$ cat src/rtl/if_id_stage.sv
// ---------------------------------------------------------------------------
// if_id_stage
//   Fetch stage and IF/ID pipeline register of the RV32I five-stage pipeline.
//   This block does four things:
//     - holds the PC and drives it to a combinational instruction memory
//     - captures the fetched word into the IF/ID register
//     - detects load-use hazards
//     - handles stall and branch flush, and raises the bubble request that
//       zeroes ID/EX control signals
//
//   All state updates on the FALLING edge of clk, in step with the ID/EX
//   register downstream.
//
// Configuration macro:
//   LOAD_USE_DETECT_EN - when defined, an internal load-use comparator
//     drives the stall and bubble outputs. When undefined, load_use is
//     tied to 0, and hazards must be resolved externally via ip_ext_stall.
//
// Ports:
//   clk                   pipeline clock (falling-edge active)
//   reset                 synchronous active-low reset (0 = reset)
//   ip_Instruction[31:0]  imem read data for address op_PC
//   ip_branch_taken       branch/jump resolved taken in EX
//   ip_branch_target      redirect target (bits [1:0] are dropped)
//   ip_ext_stall          external stall request
//   ip_ID_EX_MemRead      instruction in ID/EX is a load
//   ip_ID_EX_rd[4:0]      destination register of that instruction
//   op_PC                 current fetch address
//   op_IF_ID_PC           PC of the instruction held in IF/ID
//   op_IF_ID_Instruction  instruction held in IF/ID
//   op_IF_ID_valid        IF/ID holds a real (non-injected) instruction
//   op_bubble             comb: ID/EX must capture zeroed controls this edge
//   op_stall              comb: PC and IF/ID hold this edge
// ---------------------------------------------------------------------------
module if_id_stage #(
  parameter logic [31:0] RESET_PC  = 32'h0000_0000,
  parameter logic [31:0] NOP_INSTR = 32'h0000_0013
) (
  input  logic        clk,
  input  logic        reset,
  input  logic [31:0] ip_Instruction,
  input  logic        ip_branch_taken,
  input  logic [31:0] ip_branch_target,
  input  logic        ip_ext_stall,
  input  logic        ip_ID_EX_MemRead,
  input  logic [4:0]  ip_ID_EX_rd,
  output logic [31:0] op_PC,
  output logic [31:0] op_IF_ID_PC,
  output logic [31:0] op_IF_ID_Instruction,
  output logic        op_IF_ID_valid,
  output logic        op_bubble,
  output logic        op_stall
);

  typedef struct packed {
    logic [31:0] pc;
    logic [31:0] instr;
    logic        valid;
  } if_id_t;

  logic [31:0] pc_q;
  if_id_t      if_id_q;
  logic        load_use;

  // Source register fields of the instruction sitting in IF/ID.
  logic [4:0] rs1, rs2;
  assign rs1 = if_id_q.instr[19:15];
  assign rs2 = if_id_q.instr[24:20];

`ifdef LOAD_USE_DETECT_EN
  // Both source fields are compared regardless of opcode. A false hit only
  // costs one cycle, and it avoids decoding the instruction format here.
  // The valid term keeps injected NOPs (and the reset state) from matching.
  assign load_use = ip_ID_EX_MemRead && (ip_ID_EX_rd != 5'd0) &&
                    ((ip_ID_EX_rd == rs1) || (ip_ID_EX_rd == rs2)) &&
                    if_id_q.valid;
`else
  // Hazards are handled by an external unit through ip_ext_stall.
  assign load_use = 1'b0;
  logic unused_hazard_inputs;
  assign unused_hazard_inputs = ^{ip_ID_EX_MemRead, ip_ID_EX_rd, rs1, rs2};
`endif

  // A taken branch squashes IF/ID anyway, so it cancels any stall.
  assign op_stall  = (load_use || ip_ext_stall) && !ip_branch_taken;
  assign op_bubble = load_use || ip_branch_taken;

  always_ff @(negedge clk) begin
    if (!reset) begin
      pc_q          <= RESET_PC;
      if_id_q.pc    <= 32'd0;
      if_id_q.instr <= NOP_INSTR;
      if_id_q.valid <= 1'b0;
    end else if (ip_branch_taken) begin
      pc_q          <= {ip_branch_target[31:2], 2'b00};
      if_id_q.pc    <= 32'd0;
      if_id_q.instr <= NOP_INSTR;
      if_id_q.valid <= 1'b0;
    end else if (!op_stall) begin
      // PC + 4 wraps naturally at 2^32.
      pc_q          <= pc_q + 32'd4;
      if_id_q.pc    <= pc_q;
      if_id_q.instr <= ip_Instruction;
      if_id_q.valid <= 1'b1;
    end
  end

  assign op_PC                = pc_q;
  assign op_IF_ID_PC          = if_id_q.pc;
  assign op_IF_ID_Instruction = if_id_q.instr;
  assign op_IF_ID_valid       = if_id_q.valid;

endmodule

$ cat config.mk
export PLATFORM = asap7
export DESIGN_NAME = if_id_stage
export DESIGN_NICKNAME = d
export VERILOG_FILES = /design/src/rtl/if_id_stage.sv
export SDC_FILE = /design/constraint.sdc
export NUM_CORES = 1
export LEC_CHECK = 0
export BUFFER_PORTS_ARGS = -buffer_cell BUFx2_ASAP7_75t_R
export CORE_MARGIN = 3
export CORE_UTILIZATION = 45
export CORNER = BC
export CTS_CLUSTER_DIAMETER = 25
export DETAILED_ROUTE_END_ITERATION = 8
export HOLD_SLACK_MARGIN = 5.0
export PLACE_DENSITY = 0.72
export SETUP_SLACK_MARGIN = 20.0
export SYNTH_ARGS = -nofsm -noshare
export SYNTH_HDL_FRONTEND = slang
export SYNTH_SLANG_ARGS = --single-unit
$ cat constraint.sdc
# times in ps, capacitances in fF
create_clock -name clk -period 190 [get_ports clk]
set_input_delay 9.5 -clock clk [delete_from_list [all_inputs] [get_ports clk]]
set_output_delay 9.5 -clock clk [all_outputs]
set_load 3 [all_outputs]
* After elaboration in Yosys (flattened, before gate mapping)
Cells that the tools add are included. W data, S select, Z words.
Storage, ports and cells: register bits after elaboration 97, input bits 74, output and inout port bits 99, logic and storage cells 13
Operators by class: $add $sub $neg 1, equal/unequal tests 1, mux-type cells 2, bitwise logic cells 1, reduce and logical (&&, ||, !) cells 3
Operators by type and width (count):
- $mux W32 | 2
- $add A32 B3 Y32 const B | 1
- $ne A2 B2 Y1 const B | 1
- $reduce_or A2 Y1 | 1
- $logic_and A1 B1 Y1 | 1
- $logic_not A1 Y1 | 1
- $not A1 Y1 | 1

* Depth between registers and ports, before layout
Gate-level depths: netlist of run 1.
depth after elaboration 4, mapped depth 7, gate-level depth less buffers 5

==> flow_summary_export.csv, run 1 <==
group,metric,value,unit
worst_hold_path,holdCritPathClass,"reg -> reg",
synthesis,synthCells,526,
timing,timing_worst_slew_pin_value,51.6,ps
cts,clock_tree.htree_level_count,3,
placement,finalWeightedCongestion,0.584,
timing,drv_slew,0,
placement,placedInstanceArea,85.6,um^2
grt,global_route.usage.total,0.0770,
synthesis,synthDominantCellAreaShare,0.421,
synthesis,synth.largest_area_cell,"DFFLQNx1_ASAP7_75t_R",
floorplanning,die_w,18.0,um
power_and_ir_drop,internal-power,1.25,mW
route,route.layer.m2.wl,698,um
route,wl,2140,um
cts,cts.sink_count,93,
cells_and_area,nFillCells,638,
timing,setup_viol,120,
cells_and_area,layout-drive-gt1-share,0.645,
cts,clk_pin_slew_worst_paths,21,ps
synthesis,syn_avg_cell_area,0.123,um^2
status,run_status,"finished, violations left",
placement,placement.io_buffers,160,
power_and_ir_drop,power_share_of_the_combinational_group,0.272,
route,m3RoutedLength,929,um
route,drt-initial-drc-count,126,
power_and_ir_drop,power.sequential.fraction,0.442,
route,wl_m4,317,um
worst_setup_path,timing.setup.critical_path_class,"reg -> out",
placement,dp_slack,-54.7,ps
cts,cts-root-buf,"BUFx4_ASAP7_75t_R",
route,antenna_violating_nets_post_route,0,
floorplanning,floorplan.die.height,18.0,um
power_and_ir_drop,worst_ir_drop_vdd,0.00823,V
cts,tritoncts,"done",
grt,grt_pass1_vias,5696,
floorplanning,die-area,323,um^2
cts,clock_latency_at_the_later_pin_of_the_worst_skew_pair,51,ps
worst_setup_path,critPathCaptureType,"primary output",
timing,worst_clock_skew_on_the_final_layout,3.78,ps
synthesis,yosys.cell_types.count,25,
power_and_ir_drop,power_frac_clock,0.285,
worst_setup_path,critPathRequiredTime,181,ps
power_and_ir_drop,sw_frac_of_total,0.292,
worst_setup_path,reg2reg_depth,7,
floorplanning,coreArea,139,um^2
timing,grt_setup_unrepaired,"yes",
worst_setup_path,worstPathMaxFanout,2,
worst_setup_path,kind_of_cell_with_the_highest_combined_delay_on_the_critical_path,"flip-flops",
worst_setup_path,worst_r2r_startpoint,"op_PC[6]",
synthesis,synth_sequential_area_ratio,0.421,
worst_setup_path,path_buf_inv,3,
synthesis,ys_top_cells_by_area,"DFFLQNx1_ASAP7_75t_R, OA211x2_ASAP7_75t_R, INVx1_ASAP7_75t_R",
route,route.detailed.vias_per_inst,6.51,
cells_and_area,relative_area_change_from_synthesis_to_final_layout,57.9,%
power_and_ir_drop,power.density,17400,mW/mm^2
power_and_ir_drop,leakage,78.7,nW
flow_run,max_cap_violations,0,
worst_setup_path,critical_path.max_stage_delay,46,ps
cells_and_area,n_antenna_cell,0,
route,drc,0,
route,drt_pre_antenna_iters,4,
worst_hold_path,min_path_cells,2,
worst_hold_path,hold_path_startpoint,"op_IF_ID_valid",
cts,clock_path_buffers,2,
worst_setup_path,timing.critical_path.slowest_stage_cell,"DFFLQNx1_ASAP7_75t_R",
cells_and_area,design_area,102,um^2
floorplanning,starting_density_of_the_core,0.465,
cells_and_area,fin_util,0.735,
floorplanning,placementRows,43,
cells_and_area,combined_flip_flop_and_latch_cell_area,27.2,um^2
timing,slew-limit-headroom,0.839,
grt,grt_pass1_wl,3110,um
synthesis,syn-cell-area,64.5,um^2
worst_setup_path,start_kind,"flip-flop",
synthesis,ys_ff_latch,93,
route,via_count,6149,
grt,maximum_number_of_pins_on_one_net_before_global_route_repair,24,
status,failed_checks,"setup timing",
cts,total_clock_buffers_created_by_cts,9,
cells_and_area,post_layout_nonfiller_instances,945,
synthesis,ys_warn_count,1,
route,routed_wire_length_per_instance,2.26,um
worst_setup_path,cp.arrival,230,ps
cells_and_area,multi_input_comb_area,30.5,um^2
worst_setup_path,cp-startpoint,"op_PC[9]",
cells_and_area,final_nets,928,
placement,dp_hpwl,1610,um
grt,grt_overflow_total,0,
worst_setup_path,worstPathCellList,"BUFx3 > INVx2 > BUFx6f",
timing,hold_viol,0,
floorplanning,floorplan.io_pins,173,
timing,fin_ws,-49.6,ps
timing,post_route_setup_tns,-3940,ps
worst_setup_path,critical_path_depth,3,
power_and_ir_drop,switchingPower,0.517,mW
placement,dpl.cell_count,825,
==> final cells by class <==
cell class	count	share of cell area
repair buffers	356	0.333
well taps	86	0.0246
tie cells	4	0.00172
repair inverters	1	0.000859
flip-flops and latches	93	0.267
inverters	96	0.0505
multi-input cells	293	0.299
clock inverters	5	0.00974
clock buffers	11	0.0136
==> registers in the layout, summed over array words and instances (netlist names) <==
name and count:
op_PC 30, op_IF_ID_valid 1, op_IF_ID_PC 30, op_IF_ID_Instruction 32
==> stage by stage <==
step	total power, mW	hold slack (ps)
finish	1.77	49.0
global route	1.82	51.4
CTS	1.75	48.9
detailed placement	1.18	47.2
global placement	1.18	48.6
floorplan	1.06	32.8
==> synth_stat cells <==
cell type             count
AND3x1_ASAP7_75t_R        9
OR4x1_ASAP7_75t_R        14
BUFx3_ASAP7_75t_R         1
TIELOx1_ASAP7_75t_R       1
INVx1_ASAP7_75t_R        96
OAI21x1_ASAP7_75t_R       9
XNOR2x2_ASAP7_75t_R      10
OA21x2_ASAP7_75t_R       20
AND2x2_ASAP7_75t_R       11
BUFx6f_ASAP7_75t_R        1
OR5x1_ASAP7_75t_R         9
NOR3x1_ASAP7_75t_R        1
DFFLQNx1_ASAP7_75t_R     93
BUFx2_ASAP7_75t_R        41
OR2x2_ASAP7_75t_R        34
AND4x1_ASAP7_75t_R        1
OA211x2_ASAP7_75t_R      73
NAND2x1_ASAP7_75t_R      41
AOI211x1_ASAP7_75t_R      1
XOR2x2_ASAP7_75t_R        1
OR3x1_ASAP7_75t_R        25
AO21x1_ASAP7_75t_R       20
AO32x1_ASAP7_75t_R        1
AOI21x1_ASAP7_75t_R       4
NOR2x1_ASAP7_75t_R        9
==> worst reg2reg max path, stage delays in order, from the launching register on <==
cell	delay (ps)
DFFLQNx1_ASAP7_75t_R	45
BUFx3_ASAP7_75t_R	17
BUFx6f_ASAP7_75t_R	12
OR5x1_ASAP7_75t_R	31
OR4x2_ASAP7_75t_R	41
OR3x1_ASAP7_75t_R	29
XNOR2x2_ASAP7_75t_R	19
OA211x2_ASAP7_75t_R	21
==> power groups by stage <==
stage,clock [mW],sequential [mW],combinational (mW)
after floorplan,0,0.817,0.247
after global placement,0,0.813,0.364
after detailed placement,0,0.814,0.367
after CTS,0.507,0.783,0.464
after global routing,0.530,0.785,0.501
final,0.505,0.783,0.482
==> logic make-up after synthesis <==
kind of cell	synth area share
other cells	0.000678
simple gates	0.217
compound gates	0.219
xor+xnor	0.0274
buf+inv	0.115
flops	0.421
==> cell usage in the layout, fill, tap and decap left out, types with 8 or more instances in the layout <==
cell type | synthesis | routed
OR5x1_ASAP7_75t_R | 9 | 9
BUFx3_ASAP7_75t_R | 1 | 242
INVx3_ASAP7_75t_R | 0 | 10
BUFx2_ASAP7_75t_R | 41 | 65
AND3x1_ASAP7_75t_R | 9 | 9
INVx1_ASAP7_75t_R | 96 | 75
OA21x2_ASAP7_75t_R | 20 | 20
XNOR2x2_ASAP7_75t_R | 10 | 10
AO21x1_ASAP7_75t_R | 20 | 20
BUFx6f_ASAP7_75t_R | 1 | 38
OR3x1_ASAP7_75t_R | 25 | 24
NAND2x1_ASAP7_75t_R | 41 | 39
OA211x2_ASAP7_75t_R | 73 | 73
OAI21x1_ASAP7_75t_R | 9 | 9
OR4x1_ASAP7_75t_R | 14 | 13
OR2x2_ASAP7_75t_R | 34 | 33
DFFLQNx1_ASAP7_75t_R | 93 | 90
INVx2_ASAP7_75t_R | 0 | 8
AND2x2_ASAP7_75t_R | 11 | 9
BUFx12f_ASAP7_75t_R | 0 | 8
BUFx4_ASAP7_75t_R | 0 | 10
==> worst paths after layout <==
| check | endpoint | slack [ps] |
|---|---|---|
| worst max register to register | op_PC[19] | -32 |
| worst min register to register | op_IF_ID_valid | 49 |
| worst min-delay path | op_IF_ID_valid | 49 |
| worst max-delay path | op_PC[9] | -50 |
==> timing repair <==
item,4_1_cts,5_1_grt
cloned,3,0
pin swaps,31,19
setup endpoints to repair,173,122
setup buffers,75,26
resized for setup,160,9
hold buffers,0,0
==> metal layers <==
layer,vias up,global-route usage,share of wire
M6,2,0,0.00047
M1,2389,-,-
M3,439,0.141,0.43
M5,6,0.0467,0.089
M7,-,0,0.00047
M4,132,0.0432,0.15
M2,3181,0.149,0.33
(Power assumes the default switching activity.)
==> run 2, diff against run 1 <==
--- a/config.mk
+++ b/config.mk
@@ -6,14 +6,16 @@
 export NUM_CORES = 1
 export LEC_CHECK = 0
 export BUFFER_PORTS_ARGS = -buffer_cell BUFx2_ASAP7_75t_R
+export CORE_ASPECT_RATIO = 2
 export CORE_MARGIN = 3
 export CORE_UTILIZATION = 45
 export CORNER = BC
 export CTS_CLUSTER_DIAMETER = 25
 export DETAILED_ROUTE_END_ITERATION = 8
+export GPL_TIMING_DRIVEN = 0
 export HOLD_SLACK_MARGIN = 5.0
 export PLACE_DENSITY = 0.72
-export SETUP_SLACK_MARGIN = 20.0
+export SETUP_SLACK_MARGIN = 15.0
 export SYNTH_ARGS = -nofsm -noshare
 export SYNTH_HDL_FRONTEND = slang
 export SYNTH_SLANG_ARGS = --single-unit
==> run 2 against run 1 <==
- the run still ends with setup timing unresolved
- non-clock buffer count is 38 lower
- die area is 2.7% higher
- sequential power hardly changed
- global-route usage hardly changed
- combinational power is 4% lower
- largest power group unchanged
- first-iteration DRC count is 44% lower
- worst hold slack better by 2.0 ps
- clock skew is 0.067 ps lower
- via count is 2.9% lower
- final cell count is 0.32% lower
==> flow_summary_export.csv, run 2 (synthesis results as in run 1) <==
group,metric,value,unit
grt,maximum_number_of_pins_on_one_net_before_global_route_repair,16,
grt,grt_overflow_total,0,
worst_setup_path,worstPathCellList,"INVx1 > BUFx3",
cts,cts.sink_count,93,
cts,clock_latency_at_the_later_pin_of_the_worst_skew_pair,52,ps
route,antenna_violating_nets_post_route,0,
cells_and_area,nFillCells,662,
cells_and_area,multi_input_comb_area,30.5,um^2
worst_setup_path,start_kind,"flip-flop",
worst_setup_path,critical_path.max_stage_delay,50,ps
route,drc,0,
power_and_ir_drop,worst_ir_drop_vdd,0.00905,V
worst_setup_path,rrSetupSlack,-37,ps
floorplanning,placementRows,61,
route,wl,2260,um
route,via_count,5968,
cells_and_area,relative_area_change_from_synthesis_to_final_layout,55.8,%
route,route.layer.m2.wl,661,um
worst_setup_path,reg2reg_depth,9,
worst_setup_path,timing.setup.critical_path_class,"reg -> out",
worst_setup_path,kind_of_cell_with_the_highest_combined_delay_on_the_critical_path,"flip-flops",
worst_setup_path,critPathCaptureType,"primary output",
power_and_ir_drop,leakage,76.8,nW
timing,slew-limit-headroom,0.826,
cells_and_area,final_nets,889,
worst_setup_path,worst_r2r_startpoint,"op_PC[2]",
power_and_ir_drop,power.density,19100,mW/mm^2
route,wl_m4,259,um
status,failed_checks,"setup timing",
cells_and_area,layout-drive-gt1-share,0.629,
timing,grt_setup_unrepaired,"yes",
cts,cts-root-buf,"BUFx4_ASAP7_75t_R",
cells_and_area,largest_register_ffs,32,
cells_and_area,design_area,100,um^2
timing,worst_clock_skew_on_the_final_layout,3.72,ps
cells_and_area,layout.cells.most_common_list,"BUFx3_ASAP7_75t_R, DFFLQNx1_ASAP7_75t_R, BUFx2_ASAP7_75t_R",
cts,tritoncts,"done",
cts,hold_buffers,0,
timing,drv_slew,0,
cells_and_area,fin_util,0.724,
flow_run,max_cap_violations,0,
grt,global_route.usage.total,0.0774,
worst_hold_path,min_path_cells,2,
worst_setup_path,endpoint_of_the_worst_register_to_register_path,"op_PC[19]",
cells_and_area,most_frequent_standard_cell_in_the_layout_excluding_fill_and_tap_cells,"BUFx3_ASAP7_75t_R",
grt,grt_pass1_wl,3180,um
cells_and_area,combined_flip_flop_and_latch_cell_area,27.2,um^2
floorplanning,die_w,14.5,um
placement,placement.io_buffers,159,
timing,hold_viol,0,
worst_setup_path,cp.arrival,227,ps
placement,dp_hpwl,1690,um
timing,fin_ws,-46.6,ps
cells_and_area,n_antenna_cell,0,
floorplanning,floorplan.io_pins,173,
cts,clock_tree.htree_level_count,3,
cts,clock_path_buffers,2,
placement,finalWeightedCongestion,0.550,
worst_setup_path,timing.critical_path.slowest_stage_cell,"DFFLQNx1_ASAP7_75t_R",
floorplanning,floorplan.die.height,22.9,um
worst_hold_path,hold_path_startpoint,"op_PC[29]",
route,routed_wire_length_per_instance,2.39,um
route,drt_pre_antenna_iters,4,
placement,placedInstanceArea,83.5,um^2
worst_setup_path,path_buf_inv,2,
worst_setup_path,worstPathMaxFanout,3,
worst_setup_path,critPathRequiredTime,181,ps
cts,clk_pin_slew_worst_paths,21,ps
status,run_status,"finished, violations left",
floorplanning,die-area,332,um^2
route,route.detailed.vias_per_inst,6.34,
floorplanning,coreArea,139,um^2
worst_hold_path,holdCritPathClass,"reg -> reg",
grt,grt_pass1_vias,5561,
timing,setup_viol,120,
worst_hold_path,hold_critical_path_endpoint,"op_PC[29]",
floorplanning,starting_density_of_the_core,0.465,
route,drt-initial-drc-count,71,
timing,timing_worst_slew_pin_value,55.6,ps
route,m3RoutedLength,1160,um
cts,total_clock_buffers_created_by_cts,9,
run 2: cell count changes in the layout (fill, tap and decap cells not counted), moves of 2 or more:
cell                      delta
DFFLQNx1_ASAP7_75t_R         -2
BUFx3_ASAP7_75t_R           -62
BUFx4f_ASAP7_75t_R           +6
INVx4_ASAP7_75t_R            -2
BUFx24_ASAP7_75t_R           +3
INVx2_ASAP7_75t_R            +7
BUFx6f_ASAP7_75t_R           +8
DFFLQNx2_ASAP7_75t_R         +2
INVx6_ASAP7_75t_R            -3
CKINVDCx5p33_ASAP7_75t_R     -2
BUFx2_ASAP7_75t_R           +11
INVx3_ASAP7_75t_R            -5
run 2: how the worst max path moves through the flow:
| stage | start | endpoint | slack (ps) | cells after the start |
|---|---|---|---|---|
| 2_1_floorplan | ip_ext_stall | op_PC[12] | -39 | 6 |
| 3_3_place_gp | ip_ext_stall | op_PC[31] | -73 | 6 |
| 3_5_place_dp | ip_ext_stall | op_PC[31] | -74 | 6 |
| 4_1_cts | op_PC[9] | op_PC[9] | -46 | 2 |
| 5_1_grt | op_PC[9] | op_PC[9] | -50 | 2 |
| 6_report | op_PC[9] | op_PC[9] | -47 | 2 |
run 2: report_power, final:
group / switching (mW) / total (mW) / internal (mW)
Clock: 0.267 / 0.675 / 0.408
Combinational: 0.203 / 0.463 / 0.261
Sequential: 0.0193 / 0.785 / 0.766
run 2: layout make-up:
type,count,area share
buffer,43,0.0604
clock buffer,15,0.0280
clock inverter,1,0.000725
inverter,96,0.0501
multi-input combinational,293,0.303
sequential,93,0.271
tap,122,0.0354
tie,4,0.00174
timing repair buffer,275,0.250
run 2: metrics by stage:
step / total power, mW / setup slack, ps / TNS (ps) / hold slack [ps] / instances
floorplan: 1.06 / -39.2 / -569 / 32.8 / 529
global placement: 1.17 / -73.1 / -3808 / 45.2 / 810
detailed placement: 1.17 / -73.6 / -3881 / 44.8 / 810
CTS: 1.91 / -45.7 / -3910 / 51.0 / 917
global route: 1.96 / -50.3 / -4495 / 53.6 / 942
finish: 1.92 / -46.6 / -3953 / 51.0 / 942
run 2: what timing repair did:
action	in CTS	in global routing
resized for setup	151	11
setup buffers	91	24
cloned	0	1
setup endpoints to repair	170	150
pin swaps	34	25
run 2: tightest hold or removal path: cells and delay by family, from the launching register on:
family / cells / cell delay, ps
flops: 1 / 42
compound gates: 1 / 7
buf+inv: 1 / 16
run 2: layer usage:
layer | up-vias | global-route usage
M3 | 423 | 0.173
M5 | 4 | 0.0389
M1 | 2311 | -
M6 | 0 | 0
M2 | 3112 | 0.124
M4 | 118 | 0.0395
M7 | - | 0
